The PDK used here is IHP SG13G2 with a modified .lib file: the timing, capacitance and power values were changed, while the .lef, .gds and wire RC files are unchanged. All results below are for the modified .lib, and differ from what the original PDK gives.

[config.mk]
export PLATFORM = ihp-sg13g2
export DESIGN_NAME = if_fetch_stage
export DESIGN_NICKNAME = d
export VERILOG_FILES = /design/src/rtl/if_fetch_stage.sv
export SDC_FILE = /design/constraint.sdc
export NUM_CORES = 1
export LEC_CHECK = 0
export BUFFER_PORTS_ARGS = -buffer_cell sg13g2_buf_2
export CAP_MARGIN = 25
export CORE_ASPECT_RATIO = 1.4
export CORE_MARGIN = 22
export CORE_UTILIZATION = 35
export CTS_CLUSTER_DIAMETER = 200
export DETAILED_ROUTE_END_ITERATION = 10
export GPL_ROUTABILITY_DRIVEN = 0
export GPL_TIMING_DRIVEN = 0
export HOLD_SLACK_MARGIN = 0.1
export LIB_FILES = /design/modified/sg13g2_stdcell_typ_1p20V_25C.lib
export PLACE_DENSITY = 0.63
export SLEW_MARGIN = 10
export SYNTH_ARGS = -nofsm -noshare
export SYNTH_HDL_FRONTEND = slang
export SYNTH_SLANG_ARGS = --single-unit
[constraint.sdc]
create_clock -name clk -period 1.2 [get_ports clk]
set_clock_uncertainty 0.15 [all_clocks]
set_input_delay 0.12 -clock clk [delete_from_list [all_inputs] [get_ports clk]]
set_output_delay 0.12 -clock clk [all_outputs]
set_load 0.01 [all_outputs]
[src/rtl/if_fetch_stage.sv]
// ---------------------------------------------------------------------------
// if_fetch_stage : instruction-fetch stage of the five-stage pipeline.
//
// Owns the PC, drives it to the external PC+4 adder and to the instruction
// memory request/ready port, and loads the IF/ID pipeline register. Handles
// hazard-unit stalls and branch/jump redirects (flush of IF/ID).
//
// Optional build macro:
//   IF_PERF_CNT_EN - adds perf_fetch_cnt / perf_bubble_cnt counter outputs.
// ---------------------------------------------------------------------------
module if_fetch_stage #(
  parameter logic [31:0] RESET_PC  = 32'h0000_0000,
  parameter logic [31:0] NOP_INSTR = 32'h0000_0000
) (
  input  logic        clk,
  input  logic        rst_n,
  input  logic        stall,
  input  logic        redirect,
  input  logic [31:0] redirect_pc,
  output logic [31:0] pc_out,
  input  logic [31:0] pc_plus4_in,
  output logic        imem_req,
  output logic [31:0] imem_addr,
  input  logic        imem_ready,
  input  logic [31:0] imem_rdata,
  output logic        if_id_valid,
  output logic [31:0] if_id_instr,
  output logic [31:0] if_id_pc4
`ifdef IF_PERF_CNT_EN
  ,
  output logic [31:0] perf_fetch_cnt,
  output logic [31:0] perf_bubble_cnt
`endif
);

  localparam logic [31:0] ALIGN_MASK = 32'hFFFF_FFFC;

  // BOOT and FLUSH are both single no-request cycles; FETCH is the working state
  typedef enum logic [1:0] {
    BOOT  = 2'd0,
    FETCH = 2'd1,
    FLUSH = 2'd2
  } state_e;

  state_e      state_q, state_d;
  logic [31:0] pc_q, pc_d;
  logic        valid_q, valid_d;
  logic [31:0] instr_q, instr_d;
  logic [31:0] pc4_q, pc4_d;
  logic [31:0] redirect_tgt;

  assign redirect_tgt = redirect_pc & ALIGN_MASK;

  // Next-state and IF/ID update, priority redirect > stall > ready > bubble
  always_comb begin
    state_d = state_q;
    pc_d    = pc_q;
    valid_d = valid_q;
    instr_d = instr_q;
    pc4_d   = pc4_q;
    case (state_q)
      FETCH: begin
        if (redirect) begin
          pc_d    = redirect_tgt;
          valid_d = 1'b0;
          instr_d = NOP_INSTR;
          // A response in this cycle closes the transaction, so the new address
          // may be presented immediately; otherwise drop req for one cycle.
          state_d = imem_ready ? FETCH : FLUSH;
        end else if (stall) begin
          state_d = FETCH;
        end else if (imem_ready) begin
          instr_d = imem_rdata;
          pc4_d   = pc_plus4_in;
          valid_d = 1'b1;
          pc_d    = pc_plus4_in & ALIGN_MASK;
        end else begin
          valid_d = 1'b0;
          instr_d = NOP_INSTR;
        end
      end
      default: begin
        // BOOT / FLUSH: no transaction in flight, IF/ID carries a bubble
        valid_d = 1'b0;
        instr_d = NOP_INSTR;
        if (redirect) begin
          pc_d = redirect_tgt;
        end
        state_d = FETCH;
      end
    endcase
  end

  // State, PC and IF/ID registers with asynchronous active-low reset
  always_ff @(posedge clk or negedge rst_n) begin
    if (!rst_n) begin
      state_q <= BOOT;
      pc_q    <= RESET_PC & ALIGN_MASK;
      valid_q <= 1'b0;
      instr_q <= NOP_INSTR;
      pc4_q   <= '0;
    end else begin
      state_q <= state_d;
      pc_q    <= pc_d;
      valid_q <= valid_d;
      instr_q <= instr_d;
      pc4_q   <= pc4_d;
    end
  end

  // Request follows the stall input combinationally so a stall never leaves
  // a transaction outstanding; reset forces BOOT and drops req at once.
  assign imem_req    = (state_q == FETCH) && !stall;
  assign imem_addr   = pc_q;
  assign pc_out      = pc_q;
  assign if_id_valid = valid_q;
  assign if_id_instr = instr_q;
  assign if_id_pc4   = pc4_q;

`ifdef IF_PERF_CNT_EN
  logic        fetch_evt;
  logic        bubble_evt;
  logic [31:0] fetch_cnt_q;
  logic [31:0] bubble_cnt_q;

  assign fetch_evt  = (state_q == FETCH) && !redirect && !stall && imem_ready;
  assign bubble_evt = (state_q == FETCH) && !redirect && !stall && !imem_ready;

  // Free-running event counters, wrapping naturally at 2^32
  always_ff @(posedge clk or negedge rst_n) begin
    if (!rst_n) begin
      fetch_cnt_q  <= '0;
      bubble_cnt_q <= '0;
    end else begin
      if (fetch_evt) begin
        fetch_cnt_q <= fetch_cnt_q + 32'd1;
      end
      if (bubble_evt) begin
        bubble_cnt_q <= bubble_cnt_q + 32'd1;
      end
    end
  end

  assign perf_fetch_cnt  = fetch_cnt_q;
  assign perf_bubble_cnt = bubble_cnt_q;
`endif

endmodule

[ihp-sg13g2_excerpts/config.mk]
# Some lines of ihp-sg13g2/config.mk
# A value set with ?= is a default, which the design's own settings replace.
export DONT_USE_CELLS += \
sg13g2_lgcp_1 \
sg13g2_sighold \
sg13g2_slgcp_1 \
sg13g2_dfrbp_2
export CORE_MARGIN ?= 17.5
export PLACE_DENSITY ?= 0.65
export MIN_ROUTING_LAYER    ?= Metal2
export MAX_ROUTING_LAYER    ?= Metal5
[ihp-sg13g2_excerpts/tech.lef]
# Some lines of ihp-sg13g2/lef/sg13g2_tech.lef
LAYER Metal1
  TYPE ROUTING ;
  DIRECTION HORIZONTAL ;
  PITCH 0.42 ;
  WIDTH 0.16 ;
END Metal1
LAYER Metal2
  TYPE ROUTING ;
  DIRECTION VERTICAL ;
  PITCH 0.48 ;
  WIDTH 0.20 ;
END Metal2
LAYER Metal3
  TYPE ROUTING ;
  DIRECTION HORIZONTAL ;
  PITCH 0.42 ;
  WIDTH 0.20 ;
END Metal3
LAYER Metal4
  TYPE ROUTING ;
  DIRECTION VERTICAL ;
  PITCH 0.48 ;
  WIDTH 0.20 ;
END Metal4
LAYER Metal5
  TYPE ROUTING ;
  DIRECTION HORIZONTAL ;
  PITCH 0.42 ;
  WIDTH 0.20 ;
END Metal5
# Some lines of ihp-sg13g2/lef/sg13g2_stdcell.lef
SITE CoreSite
  CLASS CORE ;
  SIZE 0.48 BY 3.78 ;
END CoreSite
[ihp-sg13g2_excerpts/setRC.tcl]
# Some lines of ihp-sg13g2/setRC.tcl
# kohm/um and pF/um, for estimates until the routed wires are extracted.
set_layer_rc -layer Metal2 -resistance 2.53519E-03 -capacitance 1.69121E-04
set_layer_rc -layer Metal3 -resistance 1.54329E-03 -capacitance 1.82832E-04
set_layer_rc -layer Metal4 -resistance 6.31424E-04 -capacitance 1.66454E-04
set_layer_rc -layer Metal5 -resistance 6.84051E-04 -capacitance 8.57431E-05
set_wire_rc -signal -resistance 2.07259E-03 -capacitance 1.73072E-04
set_wire_rc -clock -resistance 2.48603E-03 -capacitance 1.44812E-04
[ihp-sg13g2_excerpts/modified/cells.lib]
/* modified .lib: these are not the original PDK's values */
/* Excerpt of the modified library that the flow read. It holds, for a selection of cell families,
   the type with the most total area after synthesis (run 1). Some cells of the worst setup path
   after layout (run 1) are included. Some of that path's arcs have their delay table, with only the
   index points near the path's slews and loads. The other tables are samples, cut to their first
   index points. Other cells, attributes and tables are omitted. */
/* /design/modified/sg13g2_stdcell_typ_1p20V_25C.lib (modified) */
library (sg13g2_stdcell_typ_1p20V_25C) {
  delay_model : table_lookup;
  capacitive_load_unit (1,pf);
  leakage_power_unit : "1pW";
  time_unit : "1ns";
  voltage_unit : "1V";
  nom_voltage : 1.2;
  power_lut_template (POWER_7x7ds1) {
    variable_1 : input_transition_time;
    variable_2 : total_output_net_capacitance;
  }
  lu_table_template (TIMING_DELAY_7x7ds1) {
    variable_1 : input_net_transition;
    variable_2 : total_output_net_capacitance;
  }
  power_lut_template (passive_POWER_7x1ds1) {
    variable_1 : input_transition_time;
  }
  cell (sg13g2_buf_1) {
    area : 7.2576;
    cell_leakage_power : 114.73;
    pin (X) {
      direction : "output";
      function : "A";
    }
    pin (A) {
      direction : "input";
      capacitance : 0.0026708;
    }
  }
  cell (sg13g2_buf_2) {
    area : 9.072;
    pin (X) {
      direction : "output";
      function : "A";
      timing () {
        related_pin : "A";
        timing_sense : positive_unate;
        timing_type : combinational;
        cell_rise (TIMING_DELAY_7x7ds1) {
          index_1 ("0.0186, 0.0966");
          index_2 ("0.001, 0.0468");
          values ( \
            "0.0493401, 0.111058", \
            "0.0822874, 0.144956" \
          );
        }
      }
    }
    pin (A) {
      direction : "input";
      capacitance : 0.00309073;
    }
  }
  cell (sg13g2_buf_4) {
    area : 14.5152;
    pin (X) {
      direction : "output";
      function : "A";
      timing () {
        related_pin : "A";
        timing_sense : positive_unate;
        timing_type : combinational;
        cell_rise (TIMING_DELAY_7x7ds1) {
          index_1 ("0.0186, 0.0966");
          index_2 ("0.001, 0.0936");
          values ( \
            "0.0623592, 0.128895", \
            "0.0990546, 0.166632" \
          );
        }
      }
    }
    pin (A) {
      direction : "input";
      capacitance : 0.00436854;
    }
  }
  cell (sg13g2_buf_8) {
    area : 23.5872;
    pin (X) {
      direction : "output";
      function : "A";
      timing () {
        related_pin : "A";
        timing_sense : positive_unate;
        timing_type : combinational;
        cell_rise (TIMING_DELAY_7x7ds1) {
          index_1 ("0.0186, 0.0966, 0.174");
          index_2 ("0.001, 0.1872");
          values ( \
            "0.049166, 0.113266", \
            "0.0824371, 0.147572", \
            "0.104083, 0.170945" \
          );
        }
      }
    }
    pin (A) {
      direction : "input";
      capacitance : 0.0101076;
    }
  }
  cell (sg13g2_dfrbpq_1) {
    area : 48.9888;
    cell_leakage_power : 791.3;
    pin (Q) {
      direction : "output";
      function : "IQ";
      timing () {
        related_pin : "CLK";
        timing_sense : non_unate;
        timing_type : rising_edge;
        cell_rise (TIMING_DELAY_7x7ds1) {
          index_1 ("0.0186, 0.0966");
          index_2 ("0.001, 0.0234");
          values ( \
            "0.128176, 0.181676", \
            "0.158984, 0.212956" \
          );
        }
      }
    }
    pin (CLK) {
      direction : "input";
      capacitance : 0.00326822;
      internal_power () {
        rise_power (passive_POWER_7x1ds1) {
          index_1 ("0.0186, 0.0966, 0.174");
          values ( \
            "0.00629668, 0.00607648, 0.00609153" \
          );
        }
      }
    }
    pin (D) {
      direction : "input";
      capacitance : 0.00167515;
    }
    pin (RESET_B) {
      direction : "input";
      capacitance : 0.00600226;
    }
    ff (IQ,IQN) {
      clear : "RESET_B'";
      clocked_on : "CLK";
      next_state : "D";
    }
  }
  cell (sg13g2_inv_1) {
    area : 5.4432;
    cell_leakage_power : 57.9629;
    pin (Y) {
      direction : "output";
      function : "!(A)";
      timing () {
        related_pin : "A";
        timing_sense : negative_unate;
        timing_type : combinational;
        cell_rise (TIMING_DELAY_7x7ds1) {
          index_1 ("0.0186, 0.0966, 0.174");
          index_2 ("0.001, 0.0234");
          values ( \
            "0.0166574, 0.0687665", \
            "0.0322651, 0.103177", \
            "0.040062, 0.130434" \
          );
        }
      }
    }
    pin (A) {
      direction : "input";
      capacitance : 0.00407178;
    }
  }
  cell (sg13g2_mux2_1) {
    area : 18.144;
    cell_leakage_power : 270.973;
    pin (X) {
      direction : "output";
      function : "(!S*A0)+(S*A1)";
      timing () {
        related_pin : "A0";
        timing_sense : positive_unate;
        timing_type : combinational;
        cell_rise (TIMING_DELAY_7x7ds1) {
          index_1 ("0.0186, 0.0966");
          index_2 ("0.001, 0.0234, 0.039");
          values ( \
            "0.101091, 0.191455, 0.248255", \
            "0.146533, 0.237323, 0.294246" \
          );
        }
      }
    }
    pin (A0) {
      direction : "input";
      capacitance : 0.00333666;
    }
    pin (A1) {
      direction : "input";
      capacitance : 0.00346153;
    }
    pin (S) {
      direction : "input";
      capacitance : 0.00606037;
    }
  }
  cell (sg13g2_nand3_1) {
    area : 9.072;
    cell_leakage_power : 87.1848;
    pin (Y) {
      direction : "output";
      function : "!(A*B*C)";
      timing () {
        related_pin : "B";
        timing_sense : negative_unate;
        timing_type : combinational;
        cell_rise (TIMING_DELAY_7x7ds1) {
          index_1 ("0.174, 0.3294");
          index_2 ("0.001, 0.0234");
          values ( \
            "0.0901629, 0.214256", \
            "0.114879, 0.282907" \
          );
        }
      }
      internal_power () {
        related_pin : "C";
        rise_power (POWER_7x7ds1) {
          index_1 ("0.0186, 0.0966");
          index_2 ("0.001, 0.0234");
          values ( \
            "0.00204897, 0.00205935", \
            "0.001864, 0.0019664" \
          );
        }
      }
    }
    pin (A) {
      direction : "input";
      capacitance : 0.0037725;
    }
    pin (B) {
      direction : "input";
      capacitance : 0.00394243;
    }
    pin (C) {
      direction : "input";
      capacitance : 0.00390271;
    }
  }
  cell (sg13g2_nor2b_1) {
    area : 9.072;
    cell_leakage_power : 192.782;
    pin (Y) {
      direction : "output";
      function : "!(A+!B_N)";
    }
    pin (A) {
      direction : "input";
      capacitance : 0.00306965;
    }
    pin (B_N) {
      direction : "input";
      capacitance : 0.00237923;
    }
  }
  cell (sg13g2_nor2b_2) {
    area : 12.7008;
    pin (Y) {
      direction : "output";
      function : "!(A+!B_N)";
      timing () {
        related_pin : "B_N";
        timing_sense : positive_unate;
        timing_type : combinational;
        cell_rise (TIMING_DELAY_7x7ds1) {
          index_1 ("0.0186, 0.0966, 0.174");
          index_2 ("0.001, 0.0468");
          values ( \
            "0.0887697, 0.2418", \
            "0.13174, 0.284904", \
            "0.160268, 0.314328" \
          );
        }
      }
    }
    pin (A) {
      direction : "input";
      capacitance : 0.00595523;
    }
    pin (B_N) {
      direction : "input";
      capacitance : 0.00281449;
    }
  }
  cell (sg13g2_o21ai_1) {
    area : 9.072;
    cell_leakage_power : 106.378;
    pin (Y) {
      direction : "output";
      function : "!((A1+A2)*B1)";
      timing () {
        related_pin : "A1";
        timing_sense : negative_unate;
        timing_type : combinational;
        cell_rise (TIMING_DELAY_7x7ds1) {
          index_1 ("0.0186, 0.0966, 0.174");
          index_2 ("0.001, 0.0234, 0.039");
          values ( \
            "0.0688467, 0.230336, 0.340914", \
            "0.0982087, 0.263713, 0.374582", \
            "0.117301, 0.292278, 0.403553" \
          );
        }
      }
      internal_power () {
        related_pin : "B1";
        rise_power (POWER_7x7ds1) {
          index_1 ("0.0186, 0.0966, 0.174");
          index_2 ("0.001, 0.0234");
          values ( \
            "0.00155353, 0.00202463", \
            "0.00141284, 0.00180812", \
            "0.00154886, 0.00167542" \
          );
        }
      }
    }
    pin (A1) {
      direction : "input";
      capacitance : 0.00350641;
    }
    pin (A2) {
      direction : "input";
      capacitance : 0.00347422;
    }
    pin (B1) {
      direction : "input";
      capacitance : 0.00333802;
    }
  }
  cell (sg13g2_or4_1) {
    area : 14.5152;
    cell_leakage_power : 124.109;
    pin (X) {
      direction : "output";
      function : "(A+B+C+D)";
      timing () {
        related_pin : "A";
        timing_sense : positive_unate;
        timing_type : combinational;
        cell_rise (TIMING_DELAY_7x7ds1) {
          index_1 ("0.0186, 0.0966, 0.174");
          index_2 ("0.001, 0.0234, 0.039");
          values ( \
            "0.055391, 0.112497, 0.148728", \
            "0.0907166, 0.147697, 0.183941", \
            "0.115127, 0.17312, 0.209232" \
          );
        }
      }
    }
    pin (A) {
      direction : "input";
      capacitance : 0.00344184;
    }
    pin (B) {
      direction : "input";
      capacitance : 0.00332121;
    }
    pin (C) {
      direction : "input";
      capacitance : 0.00327764;
    }
    pin (D) {
      direction : "input";
      capacitance : 0.00316845;
    }
  }
  cell (sg13g2_tielo) {
    area : 7.2576;
    cell_leakage_power : 50.3278;
    pin (L_LO) {
      direction : "output";
      function : "0";
    }
  }
}
The following results are with the modified .lib, not the original.
-- Word-level counts from Yosys, hierarchy flattened
Index checks and enable logic that the tools add are counted.
W data, S select, Z words.
- input port bits: 101
- bits in registers: 99
- memories: 0
- memory bits (writable): 0
- ROM bits: 0
- logic and storage cells: 34
- latch bits: 0
- output and inout port bits: 130
- $add $sub $neg: 0
- eq/ne operators: 4
- div/mod/pow operators: 0
- multiplexer cells: 17
- magnitude comparators: 0
- bitwise logic cells: 2
- shift operators: 0
- reductions and logical operators: 6
- $mul: 0
- operators with widths (cell ; number):
    $mux W32 ; 9
    $mux W2 ; 4
    $ne A3 B3 Y1 const B ; 2
    $mux W1 ; 4
    $reduce_and A4 Y1 ; 1
    $reduce_bool A2 Y1 ; 2
    $reduce_and A3 Y1 ; 1
    $eq A2 B1 Y1 const B ; 1
    $ne A2 B1 Y1 const B ; 1
    $not A1 Y1 ; 2
    $logic_and A1 B1 Y1 ; 1
    $logic_not A1 Y1 ; 1

-- Longest topological paths before layout
Gate-level depths: netlist (run 1).
- depth after elaboration: 4
- gate-level depth with buffers: 6
- gate-level depth less buffers: 3

-- Worst setup path after synthesis (run 1)
OpenSTA, ideal clock, no wires.
- path kind: reg-to-reg
- start: register state_q[0]
- end: register pc_q[10] (netlist: imem_addr[10])
- clock period less this slack: 1080 ps
- buffers on the path: 2
- data arrival time: 824 ps
- slack: 120 ps
- required time: 944 ps
- setup time: 106 ps
- stages on the path, launching flop included: 6
- path through: dfrbpq_1 -> nor2b_1 -> buf_1 -> buf_1 -> nand4_1 -> nand3_1
- word-level cells in the longest chain between the ends: 3
- elaborated cells on any way between the ends: 4
- ends and longest elaborated chain (what ; line ; source):
    start: declaration ; 45 ; state_e state_q, state_d;
    start signal: assignment ; 103 ; state_q <= state_d;
    $eq A2 B1 Y1 * ; 61 ; case (state_q)
    $reduce_bool A2 Y1 (no line) ; - ;
    $reduce_and A3 Y1 (no line) ; - ;
    end signal: assignment ; 98 ; pc_q <= RESET_PC & ALIGN_MASK;
    end signal: assignment ; 104 ; pc_q <= pc_d;
    end: declaration ; 46 ; logic [31:0] pc_q, pc_d;
Mark *: on every way between the ends. The rest lies on a longest branch, timed or not.
A chain may end at the register's enable or synchronous reset.

-- Final worst setup path (run 1)
- start: register state_q[0]
- end: register pc_q[13] (netlist: imem_addr[13])
Same word-level chain as after synthesis.

-- The excerpt's cells in the synthesized netlist (run 1)
- cells by type (cell ; number ; area of all instances (sq um)):
    dfrbpq_1 ; 97 ; 4751.9
    o21ai_1 ; 92 ; 834.6
    nand3_1 ; 63 ; 571.5
    buf_1 ; 72 ; 522.5
    inv_1 ; 65 ; 353.8
    nor2b_1 ; 33 ; 299.4
    mux2_1 ; 2 ; 36.3
    or4_1 ; 1 ; 14.5
    tielo ; 1 ; 7.3
    types not in the excerpt (6) ; 66 ; 607.8
    all cells ; 492 ; 7999.7

-- Slew, load and delay along the final worst setup path (run 1)
Loads are pin plus wire capacitance. Wire resistance can move a delay away from a plain table lookup.
- path kind: reg-to-reg
- launch clock arrival: 0.2774 ns
- arc by arc (cell ; arc ; edges ; wire delay to the input (ns) ; slew at the input (ns) ; fanout ; output load (pF) ; cell delay (ns) ; arrival at the output (ns)):
    dfrbpq_1 ; CLK->Q ; rise->rise ; 0.0000 ; 0.0281 ; 2 ; 0.0103 ; 0.1542 ; 0.4316
    nor2b_2 ; B_N->Y ; rise->rise ; 0.0000 ; 0.0421 ; 1 ; 0.0044 ; 0.1130 ; 0.5446
    buf_2 ; A->X ; rise->rise ; 0.0000 ; 0.0418 ; 2 ; 0.0211 ; 0.0862 ; 0.6309
    buf_8 ; A->X ; rise->rise ; 0.0002 ; 0.0468 ; 7 ; 0.0765 ; 0.0867 ; 0.7177
    buf_4 ; A->X ; rise->rise ; 0.0005 ; 0.0442 ; 3 ; 0.0285 ; 0.0941 ; 0.8123
    buf_8 ; A->X ; rise->rise ; 0.0002 ; 0.0391 ; 8 ; 0.0600 ; 0.0773 ; 0.8898
    nand4_1 ; C->Y ; rise->fall ; 0.0010 ; 0.0373 ; 2 ; 0.0095 ; 0.1916 ; 1.0824
    nand3_1 ; B->Y ; fall->rise ; 0.0001 ; 0.1856 ; 1 ; 0.0048 ; 0.1133 ; 1.1958
- data arrival time: 1.1959 ns
- required time: 1.2187 ns
- slack: 0.0229 ns

The following results are with the modified .lib, not the original.
==> impl_metrics.tcl, run 1 <==
set metrics [dict create \
    post_route_metal2_wirelength_um 14580 \
    post_synth_and_or_nand_nor_area_fraction 0.1867 \
    flow.area_growth_from_synthesis_pct 67.48 \
    htree_levels 4 \
    remaining_drc_errors 0 \
    placement_rows 47 \
    r2r_setup_slack_ps 20 \
    synth_area_per_cell_um2 16.26 \
    grt_pass1_wl_um 38340 \
    worst-endpoint-required_ps 1220 \
    crit_fanout 8 \
    synth_comb_area_leader "simple AND/OR/NAND/NOR gates" \
    finalWorstSetupSlack_ps 22.86 \
    finalMaxSlewViolations 0 \
    grt_setup_unrepaired "true" \
    worst_min_path_class "input pin to asynchronous set/reset pin" \
    route.vias.total 4978 \
    post_synth_num_cell_types 15 \
    tap_cells 0 \
    clk-insertion-delay-late_ps 280 \
    first_global_vias 5042 \
    worst_setup_path_start_kind "register" \
    placement.io_buffers 223 \
    crit_path_max_incr_delay_ps 190 \
    wl_um 26590 \
    grt_overflow_total 0 \
    finalCriticalPeriod_ps 1177 \
    endpoint_kind "register" \
    dieHeight_um 222.9 \
    power_switching_mw 2.068 \
    multi_input_comb_area_um2 2371 \
    pre_cts_ws_ps -358.4 \
    wl_metal4_um 1072 \
    synth_mux_area_frac 0.004536 \
    power_switching_share 0.3032 \
    power_density_nw_per_um2 509.2 \
    maximum_frequency_from_static_timing_analysis_mhz 849.5 \
    fp.dieArea_um2 38280 \
    tightestPinTransition_ps 244.4 \
    yosys.area.top_type "dfrbpq_1" \
    seq_power_share 0.427 \
    clock_tree.buffer_depth 2 \
    criticalPathCategory "register to register" \
    number_of_storage_elements_in_the_synthesis_netlist 97 \
    grt_antenna_before_repair 0 \
    nFillCells 1209 \
    failing_checks "fanout limit" \
    holdWs_ps 99.50 \
    dp_cells 767 \
    post_synth_instance_area_um2 8000 \
    vdd.ir_drop.worst_uv 16070 \
    drv_fanout 1 \
    worst-endpoint-arrival_ps 1200 \
    final_setup_violation_count 0 \
    netlist_top_cells_area "dfrbpq_1 (59%), o21ai_1 (10%), nand3_1 (7.1%), buf_1 (6.5%), inv_1 (4.4%)" \
    design_power_total_mw 6.821 \
    final-instance-count-excl-fill 922 \
    final_period_util 0.9810 \
    yosys_warnings 1 \
    worstPathCellList "nor2b_2 -> buf_2 -> buf_8 -> buf_4 -> buf_8 -> nand4_1 -> nand3_1" \
    cts-buffers-inserted 17 \
    part_of_the_power_in_the_clock_network 0.378 \
    number_of_cells_produced_by_synthesis 492 \
    place_hpwl_um 19900 \
    crit_path_top_delay_cell "nand4_1" \
    wl_metal3_um 10940 \
    ant_nets 0 \
    drtIter0Drc 263 \
    yosysSeqAreaShare 0.5940 \
    grt_util_all_layers 0.09256 \
    synth-compound-area-share 0.1043 \
    cap_violations 0 \
    finalHoldViolCount 0 \
    initial_core_util 0.3527 \
    max-slew-margin-rel 0.9025 \
    cellInternalPower_mw 4.752 \
    fin_tns_setup_ps 0 \
    dr.pass1.iters 4 \
    layout-drive-gt1-share 0.3167 \
    post_synth_xor_area_fraction 0 \
    n_antenna_cell 0 \
    cts_tree "built" \
    critical-path-top-cell-by-count "buf_8" \
    chipWidth_um 171.8 \
    netlist.area_leader.share 0.5940 \
    io-pin-count 231 \
    wl_per_cell_um 28.84 \
    part_of_the_power_in_combinational_logic 0.194 \
    cts.root.buffer_cell "buf_8" \
    p_leak_nw 670.4 \
    design.core.area_um2 22680 \
    worst_setup_hold_path_clk_slew_ps 30 \
    clock-sinks 97 \
    layout.nets 1010 \
    seq_area_um2 4754 \
    maximum_number_of_pins_on_one_net_before_global_route_repair 17 \
    viasPerCell 5.399 \
    status "finished, violations left" \
]
metal layers:
metal	vias to the layer above	global-route usage	part of all wire
Metal5	-	0	0
Metal3	143	0.1295	0.41
Metal1	2524	-	-
Metal4	0	0.002420	0.040
Metal2	2311	0.2536	0.55
worst max-delay path: cells and delay by family (launching register included):
family,cells,cell delay [ps]
AND/OR/NAND/NOR,3,410
buffers and inverters,4,350
flip-flops,1,150
power groups by stage:
| stage | registers (mW) | logic (mW) | clock network [mW] |
|---|---|---|---|
| finish | 2.92 | 1.33 | 2.58 |
| global route | 2.95 | 1.45 | 2.74 |
| CTS | 2.92 | 1.28 | 2.63 |
| detailed placement | 2.93 | 1.10 | 0 |
| global placement | 2.93 | 1.05 | 0 |
| floorplan | 2.98 | 0.413 | 0 |
layout by cell type (no fill, tap or decap), drive strengths merged:
cell / n
nor3: 1
tielo: 4
inv: 65
nand4: 30
or4: 1
dfrbpq: 97
dlygate4sd3: 101
nand2b: 2
nand3: 63
mux2: 2
buf: 398
nor2: 1
o21ai: 92
nor4: 1
nor2b: 33
nand2: 31
flip-flops by register name (all words and copies together), names as in the netlist:
signal	cells
if_id_instr	32
if_id_pc4	32
if_id_valid	1
imem_addr	30
state_q	2
cell usage after synthesis (all sizes together):
library cell	count
buf	72
o21ai	92
nand3	63
nand2	31
tielo	1
nor4	1
nand4	30
inv	65
nand2b	2
nor2	1
nor3	1
dfrbpq	97
nor2b	33
mux2	2
or4	1
worst paths after layout:
kind	start	end	cells after the start
hold / removal	rst_n	imem_addr[17]	2
max in group asynchronous	rst_n	if_id_instr[25]	5
hold reg to reg	if_id_pc4[14]	if_id_pc4[14]	2
setup reg to reg	state_q[0]	imem_addr[13]	7
setup / recovery	state_q[0]	imem_addr[13]	7
min in group clk	if_id_pc4[14]	if_id_pc4[14]	2
what timing repair did:
item	4_1_cts	5_1_grt
pin swaps	14	8
resized for setup	33	28
cloned	0	0
setup buffers	11	13
setup endpoints to repair	94	84
hold buffers	101	0
endpoints found under the hold margin	100	0
cell families after synthesis:
group                  count (synthesis)
buffers and inverters                137
multiplexers                           2
AND/OR/NAND/NOR                      163
flip-flops                            97
other                                  1
AO/OA/AOI/OAI                         92
layout make-up:
type	instances	area share
buffer	71	0.04577
timing repair buffer	396	0.3277
tie	4	0.002167
multi-input combinational	257	0.1770
sequential	97	0.3548
clock buffer	32	0.06609
inverter	65	0.02641
per-stage QoR:
| stage | utilization | area [um^2] |
|---|---|---|
| after floorplan | - | 8021 |
| after global placement | 0.4428 | 10040 |
| after detailed placement | 0.4585 | 10400 |
| after CTS | 0.5789 | 13130 |
| after global routing | 0.5906 | 13400 |
| final | 0.5906 | 13400 |
Note: power is estimated with default switching activity, not from simulation.
==> run 2, diff against run 1 <==
Settings changed: GPL_TIMING_DRIVEN 0 to default, RECOVER_POWER from default to 25, SLEW_MARGIN 10 to 15.
The following results are with the modified .lib, not the original.
==> impl_metrics.tcl, run 2 (synthesis gave the netlist of run 1 again) <==
set metrics [dict create \
    placement_rows 47 \
    worst_setup_path_start_kind "register" \
    tap_cells 0 \
    dr.pass1.iters 4 \
    fin_tns_setup_ps 0 \
    wl_per_cell_um 28.22 \
    seq_power_share 0.436 \
    fp.dieArea_um2 38280 \
    drtIter0Drc 260 \
    htree_levels 4 \
    remaining_drc_errors 0 \
    worstPathCellList "nand2b_1 -> buf_4 -> buf_4 -> nor2_2 -> buf_2" \
    grt_pass1_wl_um 36130 \
    post_route_metal2_wirelength_um 13940 \
    most_frequent_standard_cell_in_the_layout_excluding_fill_and_tap_cells "buf_2" \
    worst-endpoint-required_ps 930 \
    worst-endpoint-arrival_ps 870 \
    worst_setup_hold_path_clk_slew_ps 30 \
    n_antenna_cell 0 \
    crit_fanout 8 \
    viasPerCell 5.409 \
    grt_setup_unrepaired "false" \
    grt_antenna_before_repair 0 \
    initial_core_util 0.3527 \
    cts-buffers-inserted 17 \
    crit_path_top_delay_cell "dfrbpq_1" \
    dp_cells 734 \
    wl_metal4_um 567 \
    grt_overflow_total 0 \
    endpoint_kind "output port" \
    critical-path-top-cell-by-count "buf_4" \
    worst_min_path_class "register to register" \
    failing_checks "fanout limit" \
    finalMaxSlewViolations 0 \
    nFillCells 1206 \
    first_global_vias 4934 \
    status "finished, violations left" \
    cts_tree "built" \
    drv_fanout 1 \
    dieHeight_um 222.9 \
    chipWidth_um 171.8 \
    layout-drive-gt1-share 0.3005 \
    final_setup_violation_count 0 \
    power_density_nw_per_um2 520.9 \
    part_of_the_power_in_combinational_logic 0.181 \
    route.vias.total 4717 \
    final-instance-count-excl-fill 872 \
    wl_um 24610 \
    finalCriticalPeriod_ps 1145 \
    criticalPathCategory "register to output port" \
    max-slew-margin-rel 0.9063 \
    wl_metal3_um 10100 \
    maximum_number_of_pins_on_one_net_before_global_route_repair 17 \
    power_switching_mw 2.024 \
    pre_cts_ws_ps -19.77 \
    flow.area_growth_from_synthesis_pct 61.08 \
    design_power_total_mw 6.713 \
    maximum_frequency_from_static_timing_analysis_mhz 873.4 \
    cts.root.buffer_cell "buf_8" \
    placement.io_buffers 224 \
    final_design_area_no_fill_um2 12890 \
    p_leak_nw 693.7 \
    clock_tree.buffer_depth 2 \
    postLayoutCoreUtil 0.5681 \
    finalWorstSetupSlack_ps 55.01 \
    ant_nets 0 \
    place_hpwl_um 18490 \
    grt_util_all_layers 0.08682 \
    finalHoldViolCount 0 \
    postPlaceCellArea_um2 10370 \
    cap_violations 0 \
    vdd.ir_drop.worst_uv 10630 \
    clk-insertion-delay-late_ps 270 \
    crit_path_max_incr_delay_ps 150 \
    design.core.area_um2 22680 \
    part_of_the_power_in_the_clock_network 0.383 \
    final_period_util 0.9542 \
    layout.nets 960 \
    power_switching_share 0.3015 \
    tightestPinTransition_ps 235.0 \
    cellInternalPower_mw 4.688 \
    holdWs_ps 107.9 \
    io-pin-count 231 \
    commonest_non_fill_non_tap_cells_in_the_layout "buf_2 (228), dlygate4sd3_1 (103), dfrbpq_1 (97)" \
    clock-sinks 97 \
]
## run 2: cell count changes in the layout (fill, tap and decap cells not counted)
cell	previous run	this run
buf_2	255	228
dfrbpq_1	96	97
dlygate4sd3_1	101	103
dfrbpq_2	1	0
buf_1	110	87
buf_8	7	6
buf_4	7	9
buf_16	19	16
## run 2: worst max-delay path, delay by kind of cell, from the launching register on
family	cells	cell delay, ps
DFF	1	150
buffers and inverters	3	270
and+or+nand+nor	2	190
## run 2: path summary, 6_finish.rpt
path | startpoint | to | slack (ps) | cells past startpoint
setup / recovery | state_q[1] | imem_req | 60 | 5
hold / removal | if_id_pc4[13] | if_id_pc4[13] | 110 | 2
setup reg to reg | state_q[1] | imem_addr[5] | 60 | 6
hold reg to reg | if_id_pc4[13] | if_id_pc4[13] | 110 | 2
max in group asynchronous | rst_n | imem_addr[30] | 170 | 4
min in group asynchronous | rst_n | imem_addr[29] | 270 | 2
## run 2: timing repair
action	CTS	global route
cloned	0	0
hold buffers	100	3
endpoints found under the hold margin	108	3
gates resized for setup	2	6
setup buffers	1	2
setup endpoints to repair	2	23
## run 2: cell type report
cell class              count  area (um^2)  area share
flip-flops and latches     97         4752      0.3688
repair buffers            417         4494      0.3488
clock buffers              32        885.4     0.06871
multi-input cells         257         2371      0.1840
inverters                  65        353.8     0.02746
tie cells                   4        29.03    0.002253
## run 2: power by group through the flow
| stage | Sequential [mW] | Clock, mW | Combinational (mW) |
|---|---|---|---|
| 2_1_floorplan | 2.98 | 0 | 0.413 |
| 3_3_place_gp | 2.93 | 0 | 1.07 |
| 3_5_place_dp | 2.94 | 0 | 1.07 |
| 4_1_cts | 2.93 | 2.61 | 1.23 |
| 5_1_grt | 2.96 | 2.74 | 1.34 |
| 6_report | 2.93 | 2.57 | 1.22 |
## run 2: layer usage
layer   track usage  vias up  share of wire
Metal4    0.0008469        0          0.023
Metal1            -     2423              -
Metal2       0.2390     2180           0.57
Metal3       0.1217      114           0.41
Metal5            0        -              0
==> run 3, diff against run 2 <==
Settings changed: CTS_CLUSTER_DIAMETER 200 to 100.
Clock period 1.2 ns to 1.4 ns, I/O delays scaled along.
The following results are with the modified .lib, not the original.
==> impl_metrics.tcl, run 3 (synthesis gave the netlist of run 1 again) <==
set metrics [dict create \
    design_power_total_mw 5.692 \
    worst-endpoint-required_ps 1410 \
    initial_core_util 0.3527 \
    finalHoldViolCount 0 \
    grt_pass1_wl_um 36540 \
    critical-path-top-cell-by-count "buf_2" \
    cts-buffers-inserted 17 \
    most_frequent_standard_cell_in_the_layout_excluding_fill_and_tap_cells "buf_2" \
    post_route_metal2_wirelength_um 13330 \
    wl_um 24460 \
    htree_levels 4 \
    clk-insertion-delay-late_ps 270 \
    io-pin-count 231 \
    fp.dieArea_um2 38280 \
    postLayoutCoreUtil 0.5551 \
    fin_tns_setup_ps 0 \
    part_of_the_power_in_combinational_logic 0.178 \
    clock_tree.buffer_depth 2 \
    holdWs_ps 105.9 \
    crit_fanout 8 \
    dieHeight_um 222.9 \
    wl_metal4_um 844 \
    crit-reg2reg-capture "if_id_pc4[27]" \
    final_period_util 0.9374 \
    placement_rows 47 \
    maximum_number_of_pins_on_one_net_before_global_route_repair 17 \
    final_setup_violation_count 0 \
    worst_setup_hold_path_clk_slew_ps 30 \
    drv_fanout 1 \
    chipWidth_um 171.8 \
    power_switching_mw 1.705 \
    route.vias.total 4790 \
    criticalPathCategory "input pin to register" \
    drtIter0Drc 290 \
    flow.area_growth_from_synthesis_pct 57.40 \
    final-instance-count-excl-fill 857 \
    cellInternalPower_mw 3.987 \
    dr.pass1.iters 5 \
    worst_setup_path_start_kind "input pin" \
    failing_checks "fanout limit" \
    timing.critical_path.max_delay_family "buffers and inverters" \
    finalWorstSetupSlack_ps 87.65 \
    place_hpwl_um 18660 \
    n_antenna_cell 0 \
    finalMaxSlewViolations 0 \
    postPlaceCellArea_um2 10230 \
    crit_path_top_delay_cell "dlygate4sd3_1" \
    status "finished, violations left" \
    cts_tree "built" \
    placement.io_buffers 224 \
    r2r_setup_slack_ps 170 \
    ant_nets 0 \
    worst_setup_startpoint "imem_ready" \
    crit_path_max_incr_delay_ps 310 \
    ff2ff_path_depth 6 \
    remaining_drc_errors 0 \
    power_density_nw_per_um2 452.0 \
    vdd.ir_drop.worst_uv 9689 \
    finalCriticalPeriod_ps 1312 \
    viasPerCell 5.589 \
    layout-drive-gt1-share 0.2579 \
    wl_metal3_um 10280 \
    whs_endpoint "if_id_pc4[12]" \
    seq_power_share 0.439 \
    layout.nets 945 \
    grt_util_all_layers 0.08679 \
    wl_per_cell_um 28.55 \
    dp_cells 725 \
    final_design_area_no_fill_um2 12590 \
    max-slew-margin-rel 0.8998 \
    grt_setup_unrepaired "false" \
    endpoint_kind "register" \
    power_switching_share 0.2995 \
    worst_min_path_class "register to register" \
    tightestPinTransition_ps 251.1 \
    pre_cts_ws_ps 85.46 \
    commonest_non_fill_non_tap_cells_in_the_layout "buf_2 (197), buf_1 (117), dlygate4sd3_1 (97), dfrbpq_1 (97), o21ai_1 (92)" \
    min-delay-start "if_id_pc4[12]" \
    p_leak_nw 703.3 \
    first_global_vias 4899 \
    worst-endpoint-arrival_ps 1320 \
    hold_depth 2 \
    grt_overflow_total 0 \
    rr_startpoint "state_q[1]" \
    clock-sinks 97 \
    worstPathCellList "dlygate4sd3_1 -> buf_2 -> nor2b_1 -> buf_2 -> buf_4 -> nand4_1 -> o21ai_1" \
    part_of_the_power_in_the_clock_network 0.383 \
    grt_antenna_before_repair 0 \
    design.core.area_um2 22680 \
    cts.root.buffer_cell "buf_8" \
    path_buf_inv 4 \
    tap_cells 0 \
    cap_violations 0 \
    maximum_frequency_from_static_timing_analysis_mhz 762.0 \
]
[run 3: changes by cell type in the layout (fill, tap and decap cells not counted), sizes merged]
cell	delta
buf	-9
dlygate4sd3	-6
[run 3: worst max-delay path by stage]
stage               endpoint  slack (ps)  depth (start not counted)
6_report        if_id_pc4[3]          90                          7
5_1_grt         if_id_pc4[3]          30                          7
4_1_cts        imem_addr[21]          40                          7
3_5_place_dp   imem_addr[21]          90                          6
3_3_place_gp   imem_addr[18]         140                          6
2_1_floorplan  imem_addr[10]         320                          5
[run 3: per-layer routing]
| layer | vias up | share of wire | global-route usage |
|---|---|---|---|
| Metal1 | 2396 | - | - |
| Metal2 | 2234 | 0.54 | 0.2355 |
| Metal3 | 158 | 0.42 | 0.1244 |
| Metal4 | 2 | 0.034 | 0.0007260 |
| Metal5 | - | 0.00033 | 0 |
[run 3: power by group through the flow]
stage	combinational, mW	sequential, mW	clock [mW]
after floorplan	0.354	2.55	0
after global placement	0.906	2.51	0
after detailed placement	0.919	2.52	0
after CTS	1.04	2.50	2.23
after global routing	1.11	2.53	2.33
final	1.01	2.50	2.18
[run 3: area by class of cell]
| type | instances | area (um^2) |
|---|---|---|
| repair buffers | 402 | 4208 |
| flip-flops and latches | 97 | 4752 |
| multi-input cells | 257 | 2364 |
| fillers | 1226 | 10090 |
| tie cells | 4 | 29.03 |
| clock buffers | 32 | 885.4 |
| inverters | 65 | 353.8 |
[run 3: worst register-to-register path: cells and delay by family (launching register included)]
family	cells	stage delay, ps
buffers and inverters	3	470
AND/OR/NAND/NOR	2	260
flip-flops	1	150
AO/OA/AOI/OAI	1	100
[run 3: timing repair]
action                                 CTS  global route
hold buffers                            97             0
cloned                                   0             0
endpoints found under the hold margin  114             0
setup buffers                            1             2
setup endpoints to repair                1            16
pin swaps                                0             3
resized for setup                        0             1
